===== src/rtl/instr_mem_loader.sv =====
// Instruction memory loader: takes a framed program image from a byte stream, assembles
// little-endian words, writes them to instruction memory and holds the core in reset meanwhile.
module instr_mem_loader #(
  parameter int         MEM_SIZE  = 1024,
  parameter logic [7:0] SYNC_BYTE = 8'hA5
) (
  input  logic        Clk_Core,
  input  logic        Rst_Core,
  input  logic [7:0]  Rx_Data,
  input  logic        Rx_Valid,
  output logic        Rx_Ready,
  output logic        Mem_Wr_En,
  output logic [31:0] Mem_Wr_Addr,
  output logic [31:0] Mem_Wr_Data,
  output logic        Core_Hold,
  output logic        Load_Done,
  output logic        Load_Error
);

  localparam int          IDX_W   = $clog2(MEM_SIZE) + 1;
  localparam logic [16:0] MAX_LEN = 17'(MEM_SIZE);

  typedef enum logic [2:0] {
    ST_IDLE,
    ST_LEN0,
    ST_LEN1,
    ST_DATA,
    ST_WRITE,
    ST_CHK
  } state_t;

  state_t             state;
  state_t             state_nxt;
  logic               xfer;
  logic [15:0]        len;
  logic [15:0]        len_full;
  logic               len_bad;
  logic               len_zero;
  logic               last_word;
  logic [1:0]         byte_cnt;
  logic [23:0]        word_buf;
  logic [7:0]         chk_acc;
  logic [IDX_W-1:0]   word_idx;

  assign xfer      = Rx_Valid & Rx_Ready;
  assign len_full  = {Rx_Data, len[7:0]};
  assign len_bad   = {1'b0, len_full} > MAX_LEN;
  assign len_zero  = (len_full == 16'd0);
  assign last_word = ((16'(word_idx) + 16'd1) == len);

  always_ff @(posedge Clk_Core or posedge Rst_Core) begin
    if (Rst_Core) begin
      state <= ST_IDLE;
    end else begin
      state <= state_nxt;
    end
  end

  always_comb begin
    state_nxt = state;
    case (state)
      ST_IDLE: begin
        if (xfer && (Rx_Data == SYNC_BYTE)) state_nxt = ST_LEN0;
      end
      ST_LEN0: begin
        if (xfer) state_nxt = ST_LEN1;
      end
      ST_LEN1: begin
        if (xfer) begin
          if (len_bad)       state_nxt = ST_IDLE;
          else if (len_zero) state_nxt = ST_CHK;
          else               state_nxt = ST_DATA;
        end
      end
      ST_DATA: begin
        if (xfer && (byte_cnt == 2'd3)) state_nxt = ST_WRITE;
      end
      ST_WRITE: begin
        state_nxt = last_word ? ST_CHK : ST_DATA;
      end
      ST_CHK: begin
        if (xfer) state_nxt = ST_IDLE;
      end
      default: state_nxt = ST_IDLE;
    endcase
  end

  always_comb begin
    Rx_Ready = (state != ST_WRITE);
  end

  // Write port registers load on the 4th byte so the strobe, address and data all
  // appear together in the WRITE cycle and then hold until the next word.
  always_ff @(posedge Clk_Core or posedge Rst_Core) begin
    if (Rst_Core) begin
      Mem_Wr_En   <= 1'b0;
      Mem_Wr_Addr <= 32'd0;
      Mem_Wr_Data <= 32'd0;
      Core_Hold   <= 1'b0;
      Load_Done   <= 1'b0;
      Load_Error  <= 1'b0;
      len         <= 16'd0;
      byte_cnt    <= 2'd0;
      word_buf    <= 24'd0;
      chk_acc     <= 8'd0;
      word_idx    <= '0;
    end else begin
      Mem_Wr_En <= 1'b0;
      case (state)
        ST_IDLE: begin
          if (xfer && (Rx_Data == SYNC_BYTE)) begin
            Load_Done  <= 1'b0;
            Load_Error <= 1'b0;
            Core_Hold  <= 1'b1;
            chk_acc    <= 8'd0;
            word_idx   <= '0;
            byte_cnt   <= 2'd0;
          end
        end
        ST_LEN0: begin
          if (xfer) len[7:0] <= Rx_Data;
        end
        ST_LEN1: begin
          if (xfer) begin
            len[15:8] <= Rx_Data;
            if (len_bad) begin
              Load_Error <= 1'b1;
              Core_Hold  <= 1'b0;
            end
          end
        end
        ST_DATA: begin
          if (xfer) begin
            chk_acc  <= chk_acc ^ Rx_Data;
            byte_cnt <= byte_cnt + 2'd1;
            case (byte_cnt)
              2'd0: word_buf[7:0]   <= Rx_Data;
              2'd1: word_buf[15:8]  <= Rx_Data;
              2'd2: word_buf[23:16] <= Rx_Data;
              default: begin
                Mem_Wr_En   <= 1'b1;
                Mem_Wr_Addr <= 32'({word_idx, 2'b00});
                Mem_Wr_Data <= {Rx_Data, word_buf};
              end
            endcase
          end
        end
        ST_WRITE: begin
          word_idx <= word_idx + IDX_W'(1);
        end
        ST_CHK: begin
          if (xfer) begin
            if (Rx_Data == chk_acc) Load_Done  <= 1'b1;
            else                    Load_Error <= 1'b1;
            Core_Hold <= 1'b0;
          end
        end
        default: ;
      endcase
    end
  end

endmodule


===== config.mk =====
export PLATFORM = ihp-sg13g2
export DESIGN_NAME = instr_mem_loader
export DESIGN_NICKNAME = d
export VERILOG_FILES = /design/src/rtl/instr_mem_loader.sv
export SDC_FILE = /design/constraint.sdc
export NUM_CORES = 1
export LEC_CHECK = 0
export ABC_CLOCK_PERIOD_IN_PS = 7400
export BUFFER_PORTS_ARGS = -buffer_cell sg13g2_buf_4
export CORE_ASPECT_RATIO = 0.9
export CORE_MARGIN = 20
export CORE_UTILIZATION = 45
export CTS_BUF_LIST = sg13g2_buf_4 sg13g2_buf_8 sg13g2_buf_16
export CTS_CLUSTER_DIAMETER = 120
export DETAILED_ROUTE_END_ITERATION = 10
export PLACE_DENSITY_LB_ADDON = 0.2
export RECOVER_POWER = 25
export REMOVE_ABC_BUFFERS = 1
export SYNTH_ARGS = -nofsm -noshare
export SYNTH_HDL_FRONTEND = slang
export SYNTH_SLANG_ARGS = --single-unit

===== constraint.sdc =====
create_clock -name Clk_Core -period 7.4 [get_ports Clk_Core]
set_input_delay 0.74 -clock Clk_Core [delete_from_list [all_inputs] [get_ports Clk_Core]]
set_output_delay 0.74 -clock Clk_Core [all_outputs]
set_load 0.01 [all_outputs]

==> Word-level counts from Yosys, hierarchy flattened <==
Index checks and enable logic that the tools add are counted.
{ "totals": {"memories": 0, "register_bits": 111, "latch_bits": 0, "ram_bits": 0, "output_inout_bits": 69, "mem_bits_ro": 0} }
{ "op_classes": {"n_reduce_logical": 22, "n_mul": 0, "n_shift": 0, "n_addsub": 3, "n_bitwise": 3, "div": 0, "n_mux": 34, "eq_ne": 21, "n_lt_le_gt_ge": 1} }
{ "op_table": {"columns": ["op", "n"], "rows": [
  ["$mux W3", 8],
  ["$pmux W11 S2", 1],
  ["$ne A2 B2 Y1 const B", 9],
  ["$pmux W3 S6", 1],
  ["$eq A12 B16 Y1", 1],
  ["$gt A16 B11 Y1 const B", 1],
  ["$logic_not A16 Y1", 1],
  ["$mux W8", 2],
  ["$pmux W8 S2", 1],
  ["$reduce_and A3 Y1", 5],
  ["$mux W1", 14],
  ["$add A11 B1 Y12 const B", 1],
  ["$add A11 B1 Y11 const B", 1],
  ["$mux W11", 1],
  ["$reduce_and A5 Y1", 2],
  ["$eq A8 B8 Y1", 1],
  ["$eq A8 B8 Y1 const B", 1],
  ["$xor A8 B8 Y8", 1],
  ["$eq A3 B2 Y1 const B", 2],
  ["$eq A3 B3 Y1 const B", 2],
  ["$pmux W1 S3", 2],
  ["$reduce_and A2 Y1", 3],
  ["$reduce_and A6 Y1", 1],
  ["$reduce_bool A2 Y1", 3],
  ["16 further kinds", 19]
]} }

==> Logic depth before layout (Yosys ltp) <==
Gate-level depths: netlist (run 1).
{ "logic_depth": {"ltp_word": 5, "ltp_mapped": 9} }

==> Least setup slack after synthesis (run 1) <==
Ideal clock, no wire load.
{ "synth_path": {"kind": "input -> register", "start": "in Rx_Data[3]", "end": "reg chk_acc[0]", "cell_stages": 8, "n_path_buf": 2, "setup_slack_ps": 5686, "t_required_ps": 7278, "t_arrival_ps": 1592, "cell_sequence": "buf_16 -> or3_2 -> nor4_2 -> nand3b_1 -> and2_1 -> buf_8 -> o21ai_1 -> o21ai_1"} }
{ "synth_via": {"elab_chain_cells": 4} }
{ "synth_lines": {"columns": ["element", "line_no", "source"], "rows": [
  ["start, declared", "9", "input logic [7:0] Rx_Data,"],
  ["$eq A8 B8 Y1", "111", "if (xfer && (Rx_Data == SYNC_BYTE)) begin"],
  ["$logic_and A1 B1 Y1", "111", null],
  ["$ne A2 B2 Y1 (no line)", null, null],
  ["$reduce_and A3 Y1 (no line)", null, null],
  ["end signal, assigned", "134", "chk_acc <= chk_acc ^ Rx_Data;"],
  ["end, declared", "42", "logic [7:0] chk_acc;"]
]} }
Every way passes these cells.
A chain may end at the register's enable or synchronous reset.

==> Worst setup path after layout (run 1) <==
{ "layout_path": {"start": "in Rx_Valid", "end": "reg word_buf[3]"} }
{ "layout_via": {"elab_chain_cells": 2} }
{ "layout_lines": {"columns": ["element", "line_no", "source"], "rows": [
  ["start, declared", "10", "input logic Rx_Valid,"],
  ["$and A1 B1 Y1", "45", "assign xfer = Rx_Valid & Rx_Ready;"],
  ["$reduce_and A3 Y1 (no line)", null, null],
  ["end signal, assigned", "137", "2'd0: word_buf[7:0] <= Rx_Data;"],
  ["end, declared", "41", "logic [23:0] word_buf;"]
]} }
Every way passes these cells.

==> results.txt, run 1 <==
synth top area cells = dfrbpq_1 (55%), mux2_1 (14%), o21ai_1 (4.4%), buf_8 (4.3%), buf_1 (2.3%)
worst r2r src = state[1]
cell mode on critical path = buf_1
register-to-register setup slack = 5.67 ns
syn avg cell area = 21.10 µm²
ys flop type = dfrbpq_1
wire per inst = 30.44 µm
period utilisation layout = 0.2631
min cycle time layout = 1.947 ns
postcts setup bufs = 0
Peak VDD IR = 1.068 mV
CP Class = primary input to register
initial antenna violation count = 0
TritonCTS clock tree = built
num rows = 36
post-DR vias/cell = 6.327
Synth warnings = 1
post-synth cell types = 36
Die Y = 180.7 µm
P_leak = 719.8 nW
RSZ-0062 raised after global routing = false
Synth-to-Final Area Change = 11.46%
largest area contributor in the netlist = dfrbpq_1
pwr dens = 124.8 nW/µm²
1st-pass router iterations = 4
Clock Sinks = 111
CP max-delay cell = nor3_1
Post-route DRC = 0
vias post-DR = 3448
Worst Path Required = 7.57 ns
synthesized area = 9894 µm²
Pins Over Slew Limit = 0
Max Fclk = 513.6 MHz
max_cap viols = 0
status = finished with violations
Post-Route WL = 16590 µm
max-fanout violation count = 1
Hold WC Path Type = register to register
IO Pins = 80
Root Buffer = buf_8
critical path startpoint = Rx_Valid
synthesized flop and latch total = 111
Routability Congestion = 0.5310
post-DP HPWL = 12690 µm
Resized Gates After CTS = 0
share of cells above drive strength 1 = 0.1560
Worst Tran Pin Value = 0.8022 ns
n_taps = 0
GRT Total Usage = 0.06386
CTS max path bufs = 2
post-route ant nets = 0
violated checks = fanout limit
DR iter-0 viols = 171
grt ovf = 0
H-tree Lvls = 4
cells after synthesis = 469
Worst R2R Path Depth = 5
Die X = 196.3 µm
setup TNS = 0 ns
worst skew pair latency = 0.30 ns
pin count of the biggest net entering global routing = 17
Critical Path Start Type = primary input
crit-path cells = buf_1 -> nand3_1 -> buf_1 -> nor3_1 -> mux2_2
Critical R2R Capture = word_buf[3]
Setup crit end kind = register
antenna fix cells = 0
WP data arrival = 2.12 ns
number of port buffers = 58
cts bufs inserted = 17
relative slew slack = 0.6801
vias in the first global route = 3663
Core ar. = 21230 µm²
clk_skew = 0.006024 ns
nets@finish = 557
cell with the most instances after synthesis = dfrbpq_1
setup violators final = 0
final hold vios = 0
share of the synthesized area in the top cell type = 0.5496
Fillers = 1124
Critical Path End = word_buf[3]
Hold WS = 0.2876 ns
Starting Density = 0.4661
# hold bufs at CTS = 0
register area share after synthesis = 0.5496
Die ar. = 35470 µm²
crit-path max FO = 8
CP peak stage delay = 0.64 ns
most common library cells after synthesis = dfrbpq_1 (111), mux2_1 (74), o21ai_1 (48)
first-pass GRT wire length = 26060 µm
CTS clk-pin slew, worst paths = 0.03 ns
-- through the flow --
step           utilization  instances  setup slack (ns)  instance area, µm²  power [mW]
3_3_place_gp        0.4843        527             5.271               10280      0.8916
3_5_place_dp        0.4843        527             5.244               10280      0.8938
6_report            0.5195        545             5.453               11030       1.377
4_1_cts             0.5198        545             5.552               11040       1.383
5_1_grt             0.5195        545             5.303               11030       1.411
2_1_floorplan            -        425             4.547                9119      0.8738
-- layout make-up --
type	count	area, µm²	area share
inverter	9	48.99	0.004442
clock inverter	1	5.443	0.0004936
clock buffer	17	749.3	0.06795
multi-input combinational	284	3480	0.3156
sequential	111	5438	0.4931
timing repair buffer	102	1154	0.1046
tie	21	152.4	0.01382
-- report_power, final --
group	internal, mW	switching [mW]
Clock	0.324	0.165
Combinational	0.0203	0.0312
Sequential	0.825	0.0105
Total	1.17	0.207
-- worst max-delay path, delay by kind of cell --
family                 cells  cell delay (ns)
buffers and inverters      2             0.30
AND/OR/NAND/NOR            2             0.77
multiplexers               1             0.31
-- registers in the layout, indices dropped and copies added, names as in the netlist --
name         cells
Mem_Wr_Data     32
word_idx        11
state            3
len             16
Load_Error       1
Mem_Wr_En        1
Mem_Wr_Addr     11
chk_acc          8
word_buf        24
Core_Hold        1
Load_Done        1
byte_cnt         2
-- layout by cell type, fill, tap and decap left out, types with 2 or more instances in the layout --
| cell | instances |
|---|---|
| inv_1 | 10 |
| mux2_1 | 74 |
| buf_16 | 16 |
| nand3_1 | 9 |
| nor4_2 | 2 |
| nand3b_1 | 5 |
| or2_1 | 5 |
| a21oi_1 | 9 |
| and3_1 | 2 |
| mux2_2 | 6 |
| and2_1 | 7 |
| nor2b_1 | 5 |
| dfrbpq_1 | 111 |
| a221oi_1 | 2 |
| buf_4 | 56 |
| a21o_1 | 5 |
| o21ai_1 | 48 |
| nor2_1 | 20 |
| nand4_1 | 4 |
| nor4_1 | 7 |
| or3_1 | 2 |
| xnor2_1 | 8 |
| xor2_1 | 11 |
| nand2_1 | 24 |
| nor3_1 | 9 |
| buf_1 | 45 |
| tielo | 21 |
| nand2b_1 | 12 |
| and4_1 | 3 |
-- worst min path at each step --
stage / start / end / slack [ns] / cells past startpoint
after global routing: Mem_Wr_Data[24] / Mem_Wr_Data[24] / 0.31 / 2
after global placement: Load_Done / Load_Done / 0.28 / 2
after floorplan: len[8] / len[8] / 0.27 / 2
after CTS: Load_Done / Load_Done / 0.29 / 2
after detailed placement: Load_Done / Load_Done / 0.28 / 2
final: Load_Done / Load_Done / 0.29 / 2
-- logic make-up after synthesis --
| group | after synthesis | share of synthesized area |
|---|---|---|
| XOR/XNOR | 19 | 0.02787 |
| AO/OA/AOI/OAI | 65 | 0.06271 |
| buffers and inverters | 73 | 0.09793 |
| multiplexers | 80 | 0.1478 |
| AND/OR/NAND/NOR | 120 | 0.1133 |
| flip-flops | 111 | 0.5496 |
| other | 1 | 0.0007335 |
-- routing by layer --
| layer | vias up | global-route usage | routed length (µm) |
|---|---|---|---|
| Metal5 | - | 0 | 0 |
| Metal4 | 0 | 0 | 158 |
| Metal3 | 52 | 0.1087 | 7776 |
| Metal2 | 1587 | 0.1512 | 8655 |
| Metal1 | 1809 | - | - |
No activity file was read; power rests on OpenSTA's default activity.
==> inputs of run 2 (changes only) <==
Settings changed: ABC_CLOCK_PERIOD_IN_PS 7400 to 1800.
Clock period 7.4 ns to 1.8 ns, I/O delays scaled along.
==> run 2 against run 1 <==
The flow still finishes with violations (fanout limit). Power rose to 4.1 times the previous value. Wire length rose by 2.2%. First-iteration DRC count rose by 4.1%. Highest routed layer unchanged. Utilization rose by 0.43 points. Non-clock buffer count rose by 8.
==> results.txt, run 2 (synthesis gave the netlist of run 1 again) <==
min cycle time layout = 1.527 ns
Die Y = 180.7 µm
Starting Density = 0.4661
# hold bufs at CTS = 0
period utilisation layout = 0.8484
antenna fix cells = 0
1st-pass router iterations = 4
num rows = 36
TritonCTS clock tree = built
DR iter-0 viols = 178
nets@finish = 565
setup violators final = 0
pwr dens = 508.8 nW/µm²
CP peak stage delay = 0.30 ns
delay-heaviest family, CP = simple AND/OR/NAND/NOR gates
Setup crit end kind = register
Fillers = 1138
Post-Route WL = 16950 µm
post-route ant nets = 0
wire per inst = 30.65 µm
Post-route DRC = 0
Root Buffer = buf_8
CP Class = register to register
Final Power = 5.657 mW
Largest regs = Mem_Wr_Data (32), word_buf (24), len (16)
violated checks = fanout limit
Critical Path Start Type = register
Synth-to-Final Area Change = 12.38%
worst skew pair latency = 0.29 ns
setup TNS = 0 ns
crit-path cells = nor2_1 -> and2_1 -> or3_1 -> buf_4 -> buf_2 -> mux2_1
Clock Sinks = 111
post-DP HPWL = 12900 µm
number of port buffers = 58
IO Pins = 80
initial antenna violation count = 0
max reg flops = 32
n_taps = 0
WP data arrival = 1.70 ns
Worst Tran Pin Value = 0.3068 ns
crit-path max FO = 8
CTS max path bufs = 2
Core ar. = 21230 µm²
H-tree Lvls = 4
max_cap viols = 0
Peak VDD IR = 6.442 mV
vias in the first global route = 3819
postcts setup bufs = 0
most frequent cells in the layout = dfrbpq_1 (111), mux2_1 (74), buf_4 (60), o21ai_1 (48), buf_1 (47)
post-DR vias/cell = 6.365
Pins Over Slew Limit = 0
Hold WC Path Type = primary input to register
Die X = 196.3 µm
Die ar. = 35470 µm²
GRT Total Usage = 0.06604
relative slew slack = 0.8776
final hold vios = 0
Routability Congestion = 0.5307
share of cells above drive strength 1 = 0.1646
status = finished with violations
clk_skew = 0.006719 ns
P_leak = 708.5 nW
crit path buf inv count = 2
RSZ-0062 raised after global routing = false
CP max-delay cell = or3_1
Resized Gates After CTS = 0
Worst Path Required = 1.97 ns
first-pass GRT wire length = 27000 µm
pin count of the biggest net entering global routing = 17
vias post-DR = 3520
grt ovf = 0
CTS clk-pin slew, worst paths = 0.03 ns
Top reg by flops = Mem_Wr_Data
max-fanout violation count = 1
Max Fclk = 654.8 MHz
most common cell after layout, fill and taps aside = dfrbpq_1
cts bufs inserted = 17
[run 2: metrics by stage]
stage	hold slack [ns]	cells	setup slack, ns	area (µm²)	util
final	0.1061	553	0.2729	11120	0.5238
after CTS	0.08429	553	0.2665	11120	0.5238
after global routing	0.08813	553	0.1601	11120	0.5238
after floorplan	0.2725	425	-0.4931	9119	-
after global placement	0.2848	535	0.2570	10370	0.4883
after detailed placement	0.2819	535	0.2658	10370	0.4883
[run 2: layout make-up]
type,instances,area [µm²],area share
tie,21,152.4,0.01371
clock buffer,17,749.3,0.06740
timing repair buffer,110,1245,0.1119
multi-input combinational,284,3480,0.3130
sequential,111,5438,0.4891
clock inverter,1,5.443,0.0004896
inverter,9,48.99,0.004406
[run 2: final timing paths]
| path | from | end | slack (ns) | cells after the start |
|---|---|---|---|---|
| max | state[1] | Mem_Wr_Data[7] | 0.27 | 6 |
| min | Rx_Valid | Load_Done | 0.11 | 3 |
| max reg2reg | state[1] | Mem_Wr_Data[7] | 0.27 | 6 |
| min reg2reg | Load_Done | Load_Done | 0.29 | 2 |
| max in group asynchronous | Rst_Core | word_buf[22] | 0.78 | 5 |
| min in group asynchronous | Rst_Core | Mem_Wr_Addr[4] | 0.50 | 3 |
[run 2: metal layers]
layer | routed length (µm) | GRT usage
Metal2 | 8935 | 0.1596
Metal3 | 7881 | 0.1098
Metal4 | 132 | 0
Metal5 | 0 | 0
[run 2: power by group]
| part | switching (mW) | total [mW] | internal, mW |
|---|---|---|---|
| clock network | 0.678 | 2.01 | 1.33 |
| registers | 0.0448 | 3.44 | 3.39 |
| logic | 0.125 | 0.210 | 0.0852 |
[run 2: worst reg2reg max path: cells and delay by family (launching register included)]
| family | cells | stage delay [ns] |
|---|---|---|
| buffers and inverters | 2 | 0.36 |
| muxes | 1 | 0.19 |
| DFF | 1 | 0.23 |
| and+or+nand+nor | 3 | 0.63 |
==> inputs of run 3 (changes only) <==
Settings changed: ABC_CLOCK_PERIOD_IN_PS 1800 to 1300.
Clock period 1.8 ns to 1.3 ns, I/O delays scaled along.
==> run 3 against run 2 <==
Clock power up 37%. Largest cell class unchanged. Utilization rose by 1.4 points. Wire length is 0.74% higher. The run still ends with fanout limit unresolved.
==> results.txt, run 3 (synthesis gave the netlist of run 1 again) <==
status = finished with violations
violated checks = fanout limit
pwr dens = 687.0 nW/µm²
share of cells above drive strength 1 = 0.1955
HP Start = Rx_Data[2]
Core ar. = 21230 µm²
setup violators final = 0
Setup crit end kind = register
pin count of the biggest net entering global routing = 17
Routability Congestion = 0.5302
min cycle time layout = 1.230 ns
period utilisation layout = 0.9459
num rows = 36
1st-pass router iterations = 4
worst r2r src = word_idx[0]
Max Fclk = 813.2 MHz
CTS clk-pin slew, worst paths = 0.03 ns
Clock Power Share = 0.353
crit path buf inv count = 0
CTS max path bufs = 2
Post-Route WL = 17070 µm
CP peak stage delay = 0.22 ns
Worst Tran Pin Value = 0.3069 ns
first-pass GRT wire length = 27090 µm
max_cap viols = 0
Worst Path Required = 1.48 ns
crit-path cells = and4_2 -> and2_2 -> xor2_1 -> a221oi_1 -> nor4_2 -> a21o_1
most frequent cells in the layout = dfrbpq_1 (106), mux2_1 (74), buf_4 (64), buf_1 (59), o21ai_1 (48)
Root Buffer = buf_8
Net Sw Power = 1.160 mW
Synth-to-Final Area Change = 15.35%
nets@finish = 590
IO Pins = 80
Crit. path cell count = 6
Die ar. = 35470 µm²
Critical R2R Capture = state[2]
WP data arrival = 1.41 ns
delay-heaviest family, CP = simple AND/OR/NAND/NOR gates
post-DR vias/cell = 6.189
Sw Ratio = 0.1479
worst skew pair latency = 0.30 ns
TritonCTS clock tree = built
post-DP HPWL = 13150 µm
CP Class = register to register
Die X = 196.3 µm
Top reg by flops = Mem_Wr_Data
multi-input logic area = 3493 µm²
relative slew slack = 0.8776
antenna fix cells = 0
number of port buffers = 58
sequential cell fraction of total power = 0.606
Gate power share = 0.041
Starting Density = 0.4661
register area = 5447 µm²
post-route design area = 11410 µm²
Min-Delay Endpoint = chk_acc[2]
vias post-DR = 3577
max reg flops = 32
P_leak = 697.5 nW
wire per inst = 29.54 µm
Pins Over Slew Limit = 0
CP max-delay cell = and4_2
n_taps = 0
Hold WC Path Type = primary input to register
vias in the first global route = 3980
max-fanout violation count = 1
Hold Path Depth = 3
DR iter-0 viols = 173
Largest regs = Mem_Wr_Data (32), word_buf (24), len (16)
Clock Sinks = 111
register-to-register setup slack = 0.07 ns
GRT Total Usage = 0.06606
post-route ant nets = 0
crit-path max FO = 4
Die Y = 180.7 µm
clk_skew = 0.005900 ns
Hold WS = 0.03208 ns
Fillers = 1120
initial antenna violation count = 0
Critical Path Start Type = register
Post-route DRC = 0
H-tree Lvls = 4
grt ovf = 0
Internal = 6.680 mW
final worst slack = 0.07030 ns
cts bufs inserted = 17
RSZ-0062 raised after global routing = true
setup TNS = 0 ns
final hold vios = 0
worst slack at placement = 0.02545 ns
Worst R2R Path Depth = 6
most common cell after layout, fill and taps aside = dfrbpq_1
Peak VDD IR = 7.235 mV
Placed Instance Area = 10600 µm²
Final Power = 7.840 mW
## run 3: cell count changes in the layout (fill, tap and decap cells not counted), moves of 3 or more
cell      before  now
dfrbpq_1     111  106
buf_8          1    4
buf_1         47   59
buf_4         60   64
dfrbpq_2       0    5
buf_2          2    8
## run 3: worst min-delay path, delay by kind of cell
family	cells	cell delay (ns)
and+or+nand+nor	1	0.04
buffers and inverters	1	0.07
AOI/OAI and AO/OA	1	0.05
## run 3: per-stage QoR
step | instances | utilization
floorplan | 425 | -
CTS | 575 | 0.5348
detailed placement | 558 | 0.4994
global placement | 558 | 0.4994
global route | 578 | 0.5376
finish | 578 | 0.5376
## run 3: what timing repair did
action                                  4_1_cts  5_1_grt
hold buffers                                  0        0
endpoints found under the setup margin        1       60
pin swaps                                     0       10
setup buffers                                 0        3
gates resized for setup                       1       14
hold endpoints to repair                      0        0
## run 3: metal layers
| metal | share of wire | up-vias | routed length (µm) | global-route usage |
|---|---|---|---|---|
| Metal1 | - | 1865 | - | - |
| Metal2 | 0.51 | 1665 | 8786 | 0.1534 |
| Metal3 | 0.47 | 47 | 8059 | 0.1144 |
| Metal4 | 0.013 | 0 | 227 | 0.0004956 |
| Metal5 | 0 | - | 0 | 0 |
## run 3: layout make-up
class                      instances  share of cell area
inverter                           9            0.004452
clock inverter                     1           0.0004769
sequential                       111              0.4773
multi-input combinational        284              0.3060
timing repair buffer             135              0.1327
tie                               21             0.01335
clock buffer                      17             0.06566
## run 3: power by group through the flow
stage          combinational [mW]  clock, mW  sequential [mW]
6_report                    0.323       2.76             4.75
2_1_floorplan               0.169          0             4.81
4_1_cts                     0.310       2.81             4.75
3_3_place_gp                0.305          0             4.79
5_1_grt                     0.361       2.93             4.76
3_5_place_dp                0.308          0             4.79
## run 3: worst max path at each step
stage	start	to
floorplan	Rst_Core	Core_Hold
global placement	word_idx[2]	state[1]
detailed placement	word_idx[1]	state[2]
CTS	word_idx[1]	state[2]
global route	word_idx[0]	state[2]
finish	word_idx[0]	state[2]
